$ cat config.mk
export PLATFORM = ihp-sg13g2
export DESIGN_NAME = cordic_rr_scheduler
export DESIGN_NICKNAME = d
export VERILOG_FILES = /design/src/rtl/cordic_rr_scheduler.sv
export SDC_FILE = /design/constraint.sdc
export NUM_CORES = 1
export LEC_CHECK = 0
export ABC_AREA = 1
export BUFFER_PORTS_ARGS = -buffer_cell sg13g2_buf_4
export CAP_MARGIN = 20
export CORE_ASPECT_RATIO = 0.75
export CORE_MARGIN = 20
export CORE_UTILIZATION = 55
export DETAILED_ROUTE_END_ITERATION = 7
export GPL_TIMING_DRIVEN = 0
export PLACE_DENSITY = 0.81
export SLEW_MARGIN = 40
export SYNTH_ARGS = -nofsm -noshare
export SYNTH_HDL_FRONTEND = slang
export SYNTH_SLANG_ARGS = --single-unit
export TNS_END_PERCENT = 1
$ cat constraint.sdc
create_clock -name clk -period 1.45 [get_ports clk]
set_input_delay 0.2175 -clock clk [delete_from_list [all_inputs] [get_ports clk]]
set_output_delay 0.2175 -clock clk [all_outputs]
set_load 0.02 [all_outputs]
$ cat src/rtl/cordic_rr_scheduler.sv
// cordic_rr_scheduler
//   Two requesters share one fixed-latency pipelined CORDIC vectoring core.
//   A round-robin arbiter issues at most one job per cycle. A tag delay line
//   remembers which requester owns each in-flight result, and the result is
//   steered into that requester's response FIFO. Per-requester credits make
//   sure a response FIFO is never pushed while full.
//
// Ports
//   clk, rst_n                 clock, asynchronous active-low reset
//   ena                        issue enable (gates new grants only)
//   reqN_valid/ready/x/y       job input port of requester N (N = 0, 1)
//   core_x, core_y             registered operands into the core
//   core_mag, core_phase       core results, valid PIPE_LAT cycles after issue
//   rspN_valid/ready/mag/phase response FIFO head of requester N
//   busy                       any tag in flight or any FIFO non-empty
module cordic_rr_scheduler #(
  parameter int WIDTH     = 16,
  parameter int PIPE_LAT  = 16,
  parameter int OUT_DEPTH = 2
) (
  input  logic             clk,
  input  logic             rst_n,
  input  logic             ena,
  input  logic             req0_valid,
  output logic             req0_ready,
  input  logic [WIDTH-1:0] req0_x,
  input  logic [WIDTH-1:0] req0_y,
  input  logic             req1_valid,
  output logic             req1_ready,
  input  logic [WIDTH-1:0] req1_x,
  input  logic [WIDTH-1:0] req1_y,
  output logic [WIDTH-1:0] core_x,
  output logic [WIDTH-1:0] core_y,
  input  logic [WIDTH-1:0] core_mag,
  input  logic [31:0]      core_phase,
  output logic             rsp0_valid,
  input  logic             rsp0_ready,
  output logic [WIDTH-1:0] rsp0_mag,
  output logic [31:0]      rsp0_phase,
  output logic             rsp1_valid,
  input  logic             rsp1_ready,
  output logic [WIDTH-1:0] rsp1_mag,
  output logic [31:0]      rsp1_phase,
  output logic             busy
);

  localparam int CW = $clog2(OUT_DEPTH + 1);
  localparam int PW = (OUT_DEPTH > 1) ? $clog2(OUT_DEPTH) : 1;

  logic [1:0]       req_valid_w;
  logic [1:0]       rsp_ready_w;
  logic [WIDTH-1:0] req_x_w [2];
  logic [WIDTH-1:0] req_y_w [2];

  assign req_valid_w = {req1_valid, req0_valid};
  assign rsp_ready_w = {rsp1_ready, rsp0_ready};
  assign req_x_w[0]  = req0_x;
  assign req_x_w[1]  = req1_x;
  assign req_y_w[0]  = req0_y;
  assign req_y_w[1]  = req1_y;

  // last_q = requester granted most recently; reset value 1 makes requester 0
  // win the first contended cycle.
  logic             last_q, last_d;
  logic [1:0]       elig, grant;
  logic [CW-1:0]    cred_q [2];
  logic [CW-1:0]    cred_d [2];
  logic [WIDTH-1:0] core_x_q, core_x_d, core_y_q, core_y_d;

  // Stage k holds the tag of the job issued k+1 edges ago; stage PIPE_LAT
  // lines up with the core output of that job.
  logic [PIPE_LAT:0] tag_v_q, tag_id_q;

  logic [1:0]       push, pop;
  logic [CW-1:0]    cnt_q [2];
  logic [CW-1:0]    cnt_d [2];
  logic [PW-1:0]    wr_q [2];
  logic [PW-1:0]    wr_d [2];
  logic [PW-1:0]    rd_q [2];
  logic [PW-1:0]    rd_d [2];
  logic [WIDTH-1:0] mem_mag [2][OUT_DEPTH];
  logic [31:0]      mem_ph  [2][OUT_DEPTH];
  logic [WIDTH-1:0] head_mag [2];
  logic [31:0]      head_ph  [2];

  function automatic logic [PW-1:0] ptr_inc(input logic [PW-1:0] p);
    if (p == PW'(OUT_DEPTH - 1)) return '0;
    return p + 1'b1;
  endfunction

  // Arbitration and issue
  always_comb begin
    elig     = '0;
    grant    = '0;
    last_d   = last_q;
    core_x_d = core_x_q;
    core_y_d = core_y_q;
    for (int r = 0; r < 2; r++) begin
      elig[r] = req_valid_w[r] && (cred_q[r] != '0) && ena;
    end
    if (elig == 2'b11) begin
      grant = last_q ? 2'b01 : 2'b10;
    end else begin
      grant = elig;
    end
    if (grant[0]) begin
      last_d   = 1'b0;
      core_x_d = req_x_w[0];
      core_y_d = req_y_w[0];
    end else if (grant[1]) begin
      last_d   = 1'b1;
      core_x_d = req_x_w[1];
      core_y_d = req_y_w[1];
    end
  end

  // FIFO and credit bookkeeping
  always_comb begin
    push = '0;
    pop  = '0;
    for (int r = 0; r < 2; r++) begin
      push[r]  = tag_v_q[PIPE_LAT] && (tag_id_q[PIPE_LAT] == 1'(r));
      pop[r]   = (cnt_q[r] != '0) && rsp_ready_w[r];
      cnt_d[r] = cnt_q[r];
      cred_d[r] = cred_q[r];
      wr_d[r]  = push[r] ? ptr_inc(wr_q[r]) : wr_q[r];
      rd_d[r]  = pop[r]  ? ptr_inc(rd_q[r]) : rd_q[r];
      case ({push[r], pop[r]})
        2'b10:   cnt_d[r] = cnt_q[r] + 1'b1;
        2'b01:   cnt_d[r] = cnt_q[r] - 1'b1;
        default: cnt_d[r] = cnt_q[r];
      endcase
      // A grant and a pop on the same edge cancel out.
      case ({grant[r], pop[r]})
        2'b10:   cred_d[r] = cred_q[r] - 1'b1;
        2'b01:   cred_d[r] = cred_q[r] + 1'b1;
        default: cred_d[r] = cred_q[r];
      endcase
      head_mag[r] = (cnt_q[r] != '0) ? mem_mag[r][rd_q[r]] : '0;
      head_ph[r]  = (cnt_q[r] != '0) ? mem_ph[r][rd_q[r]]  : '0;
    end
  end

  always_ff @(posedge clk or negedge rst_n) begin
    if (!rst_n) begin
      last_q   <= 1'b1;
      core_x_q <= '0;
      core_y_q <= '0;
      tag_v_q  <= '0;
      tag_id_q <= '0;
      for (int r = 0; r < 2; r++) begin
        cred_q[r] <= CW'(OUT_DEPTH);
        cnt_q[r]  <= '0;
        wr_q[r]   <= '0;
        rd_q[r]   <= '0;
      end
    end else begin
      last_q   <= last_d;
      core_x_q <= core_x_d;
      core_y_q <= core_y_d;
      // The core has no enable, so the tag line shifts every cycle.
      tag_v_q  <= {tag_v_q[PIPE_LAT-1:0], |grant};
      tag_id_q <= {tag_id_q[PIPE_LAT-1:0], grant[1]};
      for (int r = 0; r < 2; r++) begin
        cred_q[r] <= cred_d[r];
        cnt_q[r]  <= cnt_d[r];
        wr_q[r]   <= wr_d[r];
        rd_q[r]   <= rd_d[r];
      end
    end
  end

  // Storage needs no reset: the read port is masked while the FIFO is empty.
  always_ff @(posedge clk) begin
    for (int r = 0; r < 2; r++) begin
      if (push[r]) begin
        mem_mag[r][wr_q[r]] <= core_mag;
        mem_ph[r][wr_q[r]]  <= core_phase;
      end
    end
  end

  assign req0_ready = grant[0];
  assign req1_ready = grant[1];
  assign core_x     = core_x_q;
  assign core_y     = core_y_q;
  assign rsp0_valid = (cnt_q[0] != '0);
  assign rsp1_valid = (cnt_q[1] != '0);
  assign rsp0_mag   = head_mag[0];
  assign rsp0_phase = head_ph[0];
  assign rsp1_mag   = head_mag[1];
  assign rsp1_phase = head_ph[1];
  assign busy       = (|tag_v_q) || rsp0_valid || rsp1_valid;

endmodule

# == After elaboration in Yosys (flattened, before gate mapping) ==
# Memories as Yosys holds them, arrays and structs flattened.
# Index checks and enable logic that the tools add are counted.
# word_totals
regBits,79
mem_bits_rw,192
in_bits,119
wordCells,132
memories,2
# mem_list
name,words,word_bits,rd,rd_clocked_by_memory_dff,wr,line_no,rtl
mem_ph,2,64,2,0,1,82,logic [31:0] mem_ph [2][OUT_DEPTH];
mem_mag,2,32,2,0,1,81,logic [WIDTH-1:0] mem_mag [2][OUT_DEPTH];
# op_classes
n_addsub,12
n_lt_le_gt_ge,6
n_eq_ne,9
n_mux,60
bitwise_logic,5
n_reduce_logical,25
# ops
op,n
two-way mux 32 bit,14
two-way mux 64 bit,4
two-way mux 16 bit,14
demux 32 bit (select 1 bit),2
OR reduction 64 bit,1
demux 16 bit (select 1 bit),2
OR reduction 32 bit,1
two-way mux 1 bit,18
nonzero test 2 bit,9
OR reduction 17 bit,1
one-hot mux 2 bit (2 select lines),4
== test 2 bit (second input constant),5
logical AND 1 bit,10
adder 2 x 1 -> 2 bit (second input constant),4
== test 2 x 1 -> 1 bit (second input constant),4
greater-or-equal comparator 2 bit (second input constant),4
NOT 1 -> 2 bit,4
subtractor 2 x 1 -> 2 bit (second input constant),4
adder 1 bit (second input constant),4
< comparator 2 x 1 -> 1 bit (second input constant),2
two-way mux 2 bit,2
logical OR 1 bit,2
OR reduction 2 bit,1
NOT 1 bit,1

# == Depth between registers and ports, before layout ==
# Gate-level depths: netlist of run 1.
# depth
ltp_word,8
mapped_depth,11
mapped_depth_nobuf,9

# == Worst setup path after synthesis of run 1 ==
# OpenSTA, ideal clock, no wires.
# synth_path
kind,register -> output
start,register cnt_q[2] in the netlist's numbering
end,output busy
arrival_time_ns,0.822
t_required_ns,1.233
setup_slack_ns,0.411
path_stages_with_launch,6
path_cell_list,dfrbpq_1 -> nor2_2 -> inv_2 -> buf_2 -> nor4_1 -> nand4_1
# synth_via
elab_chain_cells,3
# synth_lines
element,line_no,rtl
start: declaration,75,logic [CW-1:0] cnt_q [2];
start signal: indexed assignment,166,cnt_q[r] <= cnt_d[r];
nonzero test 2 bit,187,assign rsp0_valid = (cnt_q[0] != '0);
logical OR 1 bit (2 in a row),193,assign busy = (|tag_v_q) || rsp0_valid || rsp1_valid;
end: declaration,44,output logic busy
# Every way passes these cells.

# == Worst setup path after layout of run 1 ==
# layout_path
start,register cnt_q[3] in the netlist's numbering
end,output busy
# The elaborated chain is that of the path after synthesis.

==> PnR_summary.wiki, run 1 <==
{| class="wikitable"
! Metric !! Value
|-
| Data arrival time at the worst-slack endpoint || 1.20 ns
|-
| Number of antenna violations at the first check in global routing || 0
|-
| Final Instance Count excl. Fillers || 1960
|-
| Max-capacitance violation count || 0
|-
| Placed inst area || 28270 sq um
|-
| Post-Synthesis Cells || 1366
|-
| Remaining routing DRC violations || 0
|-
| Share of layout cells above drive strength 1 || 26.68%
|-
| Clock slew at the register clock pins of the worst setup and hold paths || 0.03 ns
|-
| Routed wl Metal4 || 1905 um
|-
| Max Transition Viols Final || 0
|-
| Global-route usage over all layers || 12.13%
|-
| Switching power || 10.81 mW
|-
| Fraction of power consumed by the clock network || 18.5%
|-
| Number of nets in the final layout || 2074
|-
| Buffers from clock root to sink, at most || 3
|-
| Die height || 215.4 um
|-
| Remaining max-slew budget at the tightest pin || 89.52%
|-
| Number of endpoints with negative hold slack in the final report || 0
|-
| Remaining global-route overflow || 0
|-
| Number of distinct standard cells referenced by the synthesized netlist || 27
|-
| Number of instances on the worst hold path || 4
|-
| Required time of the critical path || 1.23 ns
|-
| Number of warning messages in the yosys log || 1
|-
| Clock tree from TritonCTS || done
|-
| Timing-limited maximum frequency || 703.1 MHz
|-
| Nature of the critical path endpoint || output pin
|-
| Core outline area || 39680 sq um
|-
| Placer's final routability congestion estimate || 0.6219
|-
| Count of endpoints failing setup in the final report || 0
|-
| Top cell type's share of synthesized area || 58.87%
|-
| Setup repair after global routing missed its margin || yes
|-
| Cell-internal power || 25.27 mW
|-
| Metal2 wire length || 28630 um
|-
| Post-synthesis compound-gate area fraction || 16.96%
|-
| Setup TNS || 0 ns
|-
| Area growth from synthesis to layout || 38.60%
|-
| Startpoint class of the critical path || flop
|-
| Hold slack || 0.1437 ns
|-
| Via count of the first global-routing pass || 11350
|-
| Top-level I/O count || 252
|-
| Initial cell density of the core || 56.83%
|-
| Final routed wire length divided by cell count || 28.54 um
|-
| Share of power burned in combinational logic || 37.1%
|-
| Number of vias per cell after detailed routing || 5.663
|-
| Largest family of logic cells by synthesized area || compound AO/OA/AOI/OAI gates
|-
| Number of detailed-route iterations in the first pass || 4
|-
| Total placed cells including tap cells || 1903
|-
| Setup slack of the most critical reg-to-reg path || 0.05 ns
|-
| Outcome || complete, no violations
|-
| Die Area || 58970 sq um
|-
| Slowest stage cell on the critical path || sg13g2_dfrbpq_2
|-
| Proportion of synthesized chip area in sequential cells || 58.87%
|-
| Xor and xnor fraction of the mapped netlist area || 0.6437%
|-
| Detail Route Metal3 WL || 25360 um
|-
| Layout Skew || 0.009401 ns
|-
| Total power density per cell area || 1154 nW/um^2
|-
| Clock insertion delay at the later pin of the skew report || 0.31 ns
|-
| Dominant cells by area after synthesis || sg13g2_dfrbpq_1 (59%), sg13g2_o21ai_1 (13%), sg13g2_nand2_1 (9.0%)
|-
| Cell leakage power || 820.0 nW
|-
| DRT iter0 DRCs || 717
|-
| Number of clock sinks || 271
|-
| Maximum number of pins on one net before global-route repair || 9
|-
| Simple-gate portion of the synthesized area || 13.32%
|-
| Depth of the worst register-to-register path || 8
|-
| Hpwl dp || 42650 um
|-
| Worst min-delay path class || input pin to flop
|-
| Share of synthesized area spent on multiplexers || 0%
|-
| Slowest Stage Delay on Critical Path || 0.19 ns
|-
| Number of levels the H-tree was split into || 3
|-
| Tap cell count || 0
|-
| Number of antenna cells inserted || 0
|-
| Worst-path cell chain || nor2_2, inv_4, buf_8, buf_16, nor4_2, nand4_1, buf_4
|-
| Number of core rows || 45
|-
| Type of the setup path with the least slack || flop to output pin
|-
| Netlist area before placement || 22550 sq um
|-
| Worst ir drop on vdd || 23.36 mV
|-
| Count of buffers from port buffering || 251
|-
| Relative contribution of sequential cells to total power || 44.4%
|-
| Post-synth top area cell || sg13g2_dfrbpq_1
|-
| Summed area of non-filler cells in the final layout || 31260 sq um
|-
| Die width || 273.8 um
|-
| CTS Hold Bufs || 0
|-
| Count of vias placed by the detailed router || 11100
|-
| Global-route wire length before repair || 82960 um
|-
| Util after Layout || 78.77%
|-
| Fin crit period || 1.422 ns
|-
| Final wirelength || 55940 um
|-
| Register bit total from synthesis || 271
|-
| Worst-margin pin slew || 0.2627 ns
|-
| Cell at the root of the clock tree || sg13g2_buf_8
|-
| Switching share of power || 29.97%
|-
| Critical-path maximum fanout || 5
|-
| Number of nets with antenna violations after detailed routing || 0
|-
| Max-fanout violation count || 0
|-
| Per-instance average area after synthesis || 16.51 sq um
|-
| TritonCTS buffer count || 43
|-
| Period Utilization, post-route || 98.08%
|}
-- sequential cells by signal, summed over array words and instances, names as in the netlist --
name      cells
cred_q        4
core_y       16
mem_ph      128
rd_q          2
tag_v_q      17
mem_mag      64
last_q        1
cnt_q         4
tag_id_q     17
wr_q          2
core_x       16
-- final timing paths --
check / from / endpoint
max: cnt_q[3] / busy
min: req1_y[11] / core_y[11]
max reg2reg: tag_v_q[16] / mem_ph[0][58]
min reg2reg: tag_id_q[4] / tag_id_q[5]
max in group asynchronous: rst_n / tag_id_q[13]
min in group asynchronous: rst_n / tag_id_q[0]
-- worst max-delay path, delay by kind of cell (launching register included) --
kind	cells	cell delay (ns)
buffers and inverters	4	0.35
and+or+nand+nor	3	0.35
DFF	1	0.19
-- synthesized netlist by cell type --
library cell	instances
sg13g2_tiehi	1
sg13g2_nor2b_1	2
sg13g2_nor4_1	4
sg13g2_a21oi_2	1
sg13g2_nand2b_1	33
sg13g2_a21oi_1	98
sg13g2_nand2b_2	1
sg13g2_nor2_2	3
sg13g2_xnor2_1	9
sg13g2_nand3_1	9
sg13g2_buf_4	15
sg13g2_inv_8	1
sg13g2_xor2_1	1
sg13g2_nor3_1	2
sg13g2_inv_1	190
sg13g2_nand2_2	39
sg13g2_nand4_1	1
sg13g2_buf_2	32
sg13g2_nand2_1	279
sg13g2_and2_1	1
sg13g2_dfrbpq_1	271
sg13g2_inv_2	4
sg13g2_nor2b_2	2
sg13g2_buf_8	23
sg13g2_inv_4	1
sg13g2_buf_1	21
sg13g2_o21ai_1	322
-- area by class of cell --
| type | count | area [sq um] |
|---|---|---|
| Sequential cell | 271 | 13290 |
| Fill cell | 1547 | 8424 |
| Inverter | 196 | 1112 |
| Buffer | 90 | 1372 |
| Timing Repair Buffer | 354 | 4888 |
| Clock buffer | 49 | 2027 |
| Tie cell | 192 | 1393 |
| Clock inverter | 1 | 5.443 |
| Multi-Input combinational cell | 807 | 7174 |
-- kinds of logic after synthesis --
logic type	count (synthesis)
xor gates and xnor gates	10
DFF	271
AOI/OAI and AO/OA	421
other	1
and+or+nand+nor	376
buffers and inverters	287
-- routing by layer --
| metal | track usage [%] | share of wire [%] | up-vias |
|---|---|---|---|
| Metal3 | 19.95 | 45 | 319 |
| Metal1 | - | - | 5566 |
| Metal2 | 29.64 | 51 | 5204 |
| Metal5 | 0 | 0.075 | - |
| Metal4 | 0.1050 | 3.4 | 10 |
-- power groups by stage --
stage,logic (mW),registers [mW],clock network [mW]
after global placement,11.2,15.9,0
after detailed placement,11.9,16.0,0
after global routing,14.5,16.2,6.94
after CTS,12.4,16.0,6.69
final,13.4,16.0,6.68
after floorplan,6.03,15.9,0
-- placed cells by master (no fill, tap or decap), types with 2 or more instances in the layout --
cell type | synthesis | routed
sg13g2_a21oi_1 | 98 | 63
sg13g2_a21oi_2 | 1 | 36
sg13g2_buf_1 | 21 | 66
sg13g2_buf_16 | 0 | 43
sg13g2_buf_2 | 32 | 48
sg13g2_buf_4 | 15 | 276
sg13g2_buf_8 | 23 | 60
sg13g2_dfrbpq_1 | 271 | 266
sg13g2_dfrbpq_2 | 0 | 5
sg13g2_inv_1 | 190 | 188
sg13g2_inv_2 | 4 | 3
sg13g2_inv_4 | 1 | 5
sg13g2_nand2_1 | 279 | 279
sg13g2_nand2_2 | 39 | 39
sg13g2_nand2b_1 | 33 | 33
sg13g2_nand3_1 | 9 | 9
sg13g2_nor2_2 | 3 | 3
sg13g2_nor2b_1 | 2 | 2
sg13g2_nor2b_2 | 2 | 2
sg13g2_nor3_1 | 2 | 2
sg13g2_nor4_1 | 4 | 3
sg13g2_o21ai_1 | 322 | 322
sg13g2_tiehi | 1 | 192
sg13g2_xnor2_1 | 9 | 9
-- metrics by stage --
stage                     setup WS (ns)  power [mW]
after global placement           0.1639       27.10
after CTS                      -0.01944       35.10
final                           0.02781       36.08
after global routing           -0.06584       37.67
after floorplan                  0.4110       21.93
after detailed placement        -0.1745       27.85
-- repair_timing --
item                       4_1_cts  5_1_grt
setup buffers                    1        7
setup endpoints to repair      174      174
pin swaps                        5        4
gates resized for setup         88       87
Power figures use the tool's default switching activity.
==> inputs of run 2 (changes only) <==
- PLACE_DENSITY: 0.81 -> unset
- PLACE_DENSITY_LB_ADDON: unset -> 0.15
==> run 2 against run 1 <==
Effect of this change:
- die area unchanged
- clock skew is essentially flat
- via count down 1.3%
- first-iteration DRC count shrank 16%
- global-route usage is 0.11 points lower
- setup slack worse by 0.0085 ns
- combinational power down 3%
- cell area fell by 0.73%
- critical path depth fell by 1
==> PnR_summary.wiki, run 2 (synthesis results as in run 1) <==
{| class="wikitable"
! Metric !! Value
|-
| Number of detailed-route iterations in the first pass || 4
|-
| Global-route usage over all layers || 12.02%
|-
| Die width || 273.8 um
|-
| Remaining max-slew budget at the tightest pin || 89.57%
|-
| Count of vias placed by the detailed router || 10960
|-
| Relative contribution of sequential cells to total power || 44.8%
|-
| Startpoint class of the critical path || flop
|-
| Initial cell density of the core || 56.83%
|-
| Type of the setup path with the least slack || flop to output pin
|-
| Number of instances on the worst hold path || 3
|-
| Critical-path maximum fanout || 5
|-
| Critical register-to-register path endpoint || mem_mag[0][12]
|-
| DRT iter0 DRCs || 602
|-
| Number of clock sinks || 271
|-
| Origin of the critical flop-to-flop path || tag_v_q[16]
|-
| Max Transition Viols Final || 0
|-
| Slowest stage cell on the critical path || sg13g2_dfrbpq_2
|-
| Maximum number of pins on one net before global-route repair || 9
|-
| Switching power || 10.67 mW
|-
| Clock tree from TritonCTS || done
|-
| Switching share of power || 29.87%
|-
| Cell leakage power || 832.4 nW
|-
| Remaining global-route overflow || 0
|-
| Number of vias per cell after detailed routing || 5.608
|-
| Share of layout cells above drive strength 1 || 26.61%
|-
| Worst min-delay path class || input pin to flop
|-
| Worst setup startpoint || cnt_q[2]
|-
| Required time of the critical path || 1.23 ns
|-
| Area growth from synthesis to layout || 37.59%
|-
| Max-fanout violation count || 0
|-
| Cell-internal power || 25.06 mW
|-
| Detail Route Metal3 WL || 24320 um
|-
| Worst-margin pin slew || 0.2615 ns
|-
| Worst ir drop on vdd || 19.08 mV
|-
| Number of antenna cells inserted || 0
|-
| Global-route wire length before repair || 82640 um
|-
| Routed wl Metal4 || 2154 um
|-
| Remaining routing DRC violations || 0
|-
| Hold path startpoint || core_phase[7]
|-
| Final routed wire length divided by cell count || 28.13 um
|-
| Via count of the first global-routing pass || 11470
|-
| Number of endpoints with negative hold slack in the final report || 0
|-
| CTS Hold Bufs || 0
|-
| Metal2 wire length || 28490 um
|-
| Layout Skew || 0.009731 ns
|-
| Slowest Stage Delay on Critical Path || 0.20 ns
|-
| Worst path bufs/invs || 3
|-
| Clock insertion delay at the later pin of the skew report || 0.31 ns
|-
| Number of nets with antenna violations after detailed routing || 0
|-
| Fin crit period || 1.431 ns
|-
| Post-layout worst setup margin || 0.01932 ns
|-
| Depth of the worst register-to-register path || 8
|-
| Share of power burned in combinational logic || 36.5%
|-
| Period Utilization, post-route || 98.67%
|-
| Cell with the most instances on the worst path || sg13g2_buf_4
|-
| Setup slack of the most critical reg-to-reg path || 0.05 ns
|-
| Count of endpoints failing setup in the final report || 0
|-
| Number of antenna violations at the first check in global routing || 0
|-
| Largest register FFs || 128
|-
| Commonest cells after routing, fill and taps aside || sg13g2_o21ai_1 (322), sg13g2_nand2_1 (279), sg13g2_buf_4 (278)
|-
| Fraction of power consumed by the clock network || 18.7%
|-
| Number of nets in the final layout || 2068
|-
| Count of buffers from port buffering || 251
|-
| Max-capacitance violation count || 0
|-
| Most frequent standard cell in the layout excluding fill and tap cells || sg13g2_o21ai_1
|-
| Number of core rows || 45
|-
| Cell family with the largest share of critical-path delay || simple AND/OR/NAND/NOR gates
|-
| Top-level I/O count || 252
|-
| Hold endpoint || mem_ph[0][39]
|-
| Total power density per cell area || 1152 nW/um^2
|-
| Die Area || 58970 sq um
|-
| TritonCTS buffer count || 43
|-
| Worst-path cell chain || nor2_2, inv_4, buf_4, nor4_1, nand4_1, buf_4
|-
| Setup repair after global routing missed its margin || yes
|-
| Timing-limited maximum frequency || 699.0 MHz
|-
| Core outline area || 39680 sq um
|-
| Outcome || complete, no violations
|-
| Clock slew at the register clock pins of the worst setup and hold paths || 0.03 ns
|-
| Placer's final routability congestion estimate || 0.6153
|-
| Worst Setup Slack post-DPL || -0.1520 ns
|-
| Tap cell count || 0
|-
| Data arrival time at the worst-slack endpoint || 1.21 ns
|-
| Setup TNS || 0 ns
|-
| Final wirelength || 54970 um
|-
| Fill cell count || 1568
|-
| Post-layout total power || 35.73 mW
|-
| Cell at the root of the clock tree || sg13g2_buf_8
|-
| Hpwl dp || 42020 um
|-
| Die height || 215.4 um
|-
| Buffers from clock root to sink, at most || 3
|-
| Nature of the critical path endpoint || output pin
|-
| Number of levels the H-tree was split into || 3
|}
[run 2: cell types whose count changed in the layout (fill, tap and decap cells not counted), moves of 3 or more]
| cell | previous run | this run |
|---|---|---|
| sg13g2_a21oi_2 | 36 | 33 |
| sg13g2_buf_2 | 48 | 55 |
| sg13g2_a21oi_1 | 63 | 66 |
| sg13g2_buf_8 | 60 | 56 |
| sg13g2_buf_16 | 43 | 40 |
| sg13g2_buf_1 | 66 | 58 |
[run 2: through the flow]
stage               area (sq um)  instances  utilization [%]  hold WS (ns)
floorplan                  23940       1557                -        0.1836
global placement           27580       1808            69.51        0.1838
detailed placement         28280       1904            71.26        0.1855
CTS                        30660       1953            77.26        0.1265
global route               31030       1954            78.19        0.1274
finish                     31030       1954            78.19        0.1480
[run 2: metal layers]
layer | up-vias | track usage, % | share of wire (%)
Metal5 | - | 0 | 0
Metal1 | 5547 | - | -
Metal4 | 0 | 0.4500 | 3.9
Metal3 | 319 | 19.26 | 44
Metal2 | 5093 | 29.69 | 52
[run 2: repair_timing]
item                                    in CTS  in global routing
endpoints found under the setup margin     155                156
pin swaps                                    2                  3
setup buffers                                0                  1
gates resized for setup                     90                 69
[run 2: power groups by stage]
stage / registers, mW / logic (mW) / clock network, mW
floorplan: 15.9 / 6.03 / 0
global placement: 15.9 / 11.2 / 0
detailed placement: 16.0 / 11.8 / 0
CTS: 16.0 / 12.4 / 6.70
global route: 16.3 / 14.1 / 6.96
finish: 16.0 / 13.0 / 6.68
[run 2: final cells by class]
cell class | instances | area [sq um] | area share [%]
plain buffers | 90 | 1292 | 4.163
clock buffers | 49 | 2027 | 6.532
clock inverters | 1 | 5.443 | 0.01754
inverters | 196 | 1109 | 3.573
multi-input cells | 807 | 7147 | 23.03
flip-flops and latches | 271 | 13280 | 42.81
tie cells | 192 | 1393 | 4.491
repair buffers | 348 | 4772 | 15.38
[run 2: how the worst max path moves through the flow]
stage	to	cells after the start
after detailed placement	rsp1_phase[4]	7
after global placement	rsp1_phase[0]	6
after global routing	busy	6
after floorplan	busy	5
final	busy	6
after CTS	rsp0_phase[5]	7
[run 2: tightest hold or removal path, stage by stage]
cell and delay, ns:
sg13g2_buf_4 0.06, sg13g2_inv_1 0.07, sg13g2_o21ai_1 0.07
==> inputs of run 3 (changes only) <==
- REMOVE_ABC_BUFFERS: unset -> 1
==> run 3 against run 2 <==
Effect of this change:
- critical path type unchanged
- first-iteration DRC count is 20% lower
- clock skew barely moved
- utilization shrank 1.3 points
- final cell count fell by 2.0%
- setup slack better by 0.028 ns
- combinational power hardly changed
==> PnR_summary.wiki, run 3 (synthesis results as in run 1) <==
{| class="wikitable"
! Metric !! Value
|-
| Outcome || complete, no violations
|-
| Initial cell density of the core || 56.83%
|-
| Cell family with the largest share of critical-path delay || simple AND/OR/NAND/NOR gates
|-
| Share of layout cells above drive strength 1 || 23.71%
|-
| Slowest stage cell on the critical path || sg13g2_dfrbpq_2
|-
| Worst path bufs/invs || 4
|-
| Global-route usage over all layers || 11.16%
|-
| Number of nets in the final layout || 2029
|-
| Tap cell count || 0
|-
| Count of vias placed by the detailed router || 10580
|-
| Total power density per cell area || 1166 nW/um^2
|-
| Cell at the root of the clock tree || sg13g2_buf_8
|-
| Remaining routing DRC violations || 0
|-
| Final routed wire length divided by cell count || 26.88 um
|-
| Number of detailed-route iterations in the first pass || 4
|-
| Crit path depth || 7
|-
| Data arrival time at the worst-slack endpoint || 1.19 ns
|-
| Number of levels the H-tree was split into || 3
|-
| Max Transition Viols Final || 0
|-
| Clock slew at the register clock pins of the worst setup and hold paths || 0.03 ns
|-
| Count of buffers from port buffering || 251
|-
| Type of the setup path with the least slack || flop to output pin
|-
| Critical-path maximum fanout || 8
|-
| Timing-limited maximum frequency || 712.7 MHz
|-
| Remaining max-slew budget at the tightest pin || 88.65%
|-
| Clock insertion delay at the later pin of the skew report || 0.31 ns
|-
| CTS Hold Bufs || 0
|-
| Period Utilization, post-route || 96.77%
|-
| Count of endpoints failing setup in the final report || 0
|-
| DRT iter0 DRCs || 481
|-
| Depth of the worst register-to-register path || 8
|-
| Setup slack of the most critical reg-to-reg path || 0.10 ns
|-
| Hold slack || 0.1420 ns
|-
| Cell leakage power || 841.1 nW
|-
| Die height || 215.4 um
|-
| Placer's final routability congestion estimate || 0.5598
|-
| Total placed cells including tap cells || 1868
|-
| Largest register FFs || 128
|-
| Commonest cells after routing, fill and taps aside || sg13g2_o21ai_1 (322), sg13g2_nand2_1 (279), sg13g2_dfrbpq_1 (265)
|-
| Maximum number of pins on one net before global-route repair || 9
|-
| Worst min-delay path class || input pin to flop
|-
| Number of instances on the worst hold path || 3
|-
| Most frequent standard cell in the layout excluding fill and tap cells || sg13g2_o21ai_1
|-
| Slowest Stage Delay on Critical Path || 0.19 ns
|-
| Number of core rows || 45
|-
| Hpwl dp || 39600 um
|-
| Cell with the most instances on the worst path || sg13g2_buf_8
|-
| Number of nets with antenna violations after detailed routing || 0
|-
| Nature of the critical path endpoint || output pin
|-
| TritonCTS buffer count || 43
|-
| Fin crit period || 1.403 ns
|-
| Worst-path cell chain || nor2_2, inv_4, buf_8, buf_8, nor4_2, nand4_1, buf_4
|-
| Clock tree from TritonCTS || done
|-
| Required time of the critical path || 1.23 ns
|-
| Area growth from synthesis to layout || 35.29%
|-
| Fill cell count || 1656
|-
| Number of vias per cell after detailed routing || 5.526
|-
| Setup repair after global routing missed its margin || yes
|-
| Final Instance Count excl. Fillers || 1915
|-
| Max-fanout violation count || 0
|-
| Startpoint class of the critical path || flop
|-
| Die Area || 58970 sq um
|-
| Layout Skew || 0.01004 ns
|-
| Buffers from clock root to sink, at most || 3
|-
| Core outline area || 39680 sq um
|-
| Via count of the first global-routing pass || 10820
|-
| Worst-margin pin slew || 0.2846 ns
|-
| Remaining global-route overflow || 0
|-
| Final wirelength || 51480 um
|-
| Number of clock sinks || 271
|-
| Global-route wire length before repair || 76920 um
|-
| Post-layout total power || 35.56 mW
|-
| Number of antenna violations at the first check in global routing || 0
|-
| Number of endpoints with negative hold slack in the final report || 0
|-
| Worst ir drop on vdd || 13.76 mV
|-
| Die width || 273.8 um
|-
| Max-capacitance violation count || 0
|-
| Top-level I/O count || 252
|-
| Number of antenna cells inserted || 0
|}
run 3: cell count changes in the layout (fill, tap and decap cells not counted), moves of 2 or more:
| cell | delta |
|---|---|
| sg13g2_buf_8 | -22 |
| sg13g2_buf_1 | +24 |
| sg13g2_buf_2 | -29 |
| sg13g2_a21oi_2 | -5 |
| sg13g2_dfrbpq_2 | +2 |
| sg13g2_buf_16 | +9 |
| sg13g2_dfrbpq_1 | -2 |
| sg13g2_a21oi_1 | +5 |
| sg13g2_buf_4 | -21 |
run 3: final timing paths:
| path | endpoint | start |
|---|---|---|
| setup reg to reg | mem_ph[0][89] | tag_v_q[16] |
| hold reg to reg | tag_id_q[2] | tag_id_q[1] |
| hold / removal | mem_ph[0][91] | core_phase[27] |
| min in group asynchronous | cred_q[2] | rst_n |
| setup / recovery | busy | cnt_q[1] |
| max in group asynchronous | tag_v_q[9] | rst_n |
run 3: area by class of cell:
class,count,area (sq um),area share (%)
Tie cell,192,1393,4.567
Inverter,196,1107,3.628
Multi-Input combinational cell,807,7131,23.37
Sequential cell,271,13290,43.55
Clock buffer,49,2027,6.643
Timing Repair Buffer,399,5559,18.22
Clock inverter,1,5.443,0.01784
run 3: report_power, final:
part / internal [mW] / switching (mW)
registers: 14.8 / 1.22
logic: 5.88 / 7.04
clock network: 4.45 / 2.22
total: 25.1 / 10.5
run 3: through the flow:
stage | setup TNS [ns] | area, sq um | worst slack, ns | utilization, %
6_report | 0 | 30510 | 0.04688 | 76.89
5_1_grt | -0.4656 | 30510 | -0.05695 | 76.89
4_1_cts | -0.05322 | 29970 | -0.03443 | 75.52
3_5_place_dp | -17.67 | 27470 | -0.4609 | 69.24
3_3_place_gp | -307.86 | 26380 | -1.628 | 66.47
2_1_floorplan | -74.61 | 22730 | -0.5427 | -
run 3: per-layer routing:
layer,track usage (%),wire [um]
Metal2,28.24,27980
Metal3,17.51,22030
Metal4,0.2250,1446
Metal5,0,25
run 3: tightest hold or removal path: stages:
cell and delay [ns]:
sg13g2_buf_4 0.06, sg13g2_inv_1 0.07, sg13g2_o21ai_1 0.07
run 3: repair_timing:
action                     in CTS  in global routing
setup endpoints to repair     143                133
pin swaps                       3                 10
setup buffers                   1                  3
resized for setup             116                 69
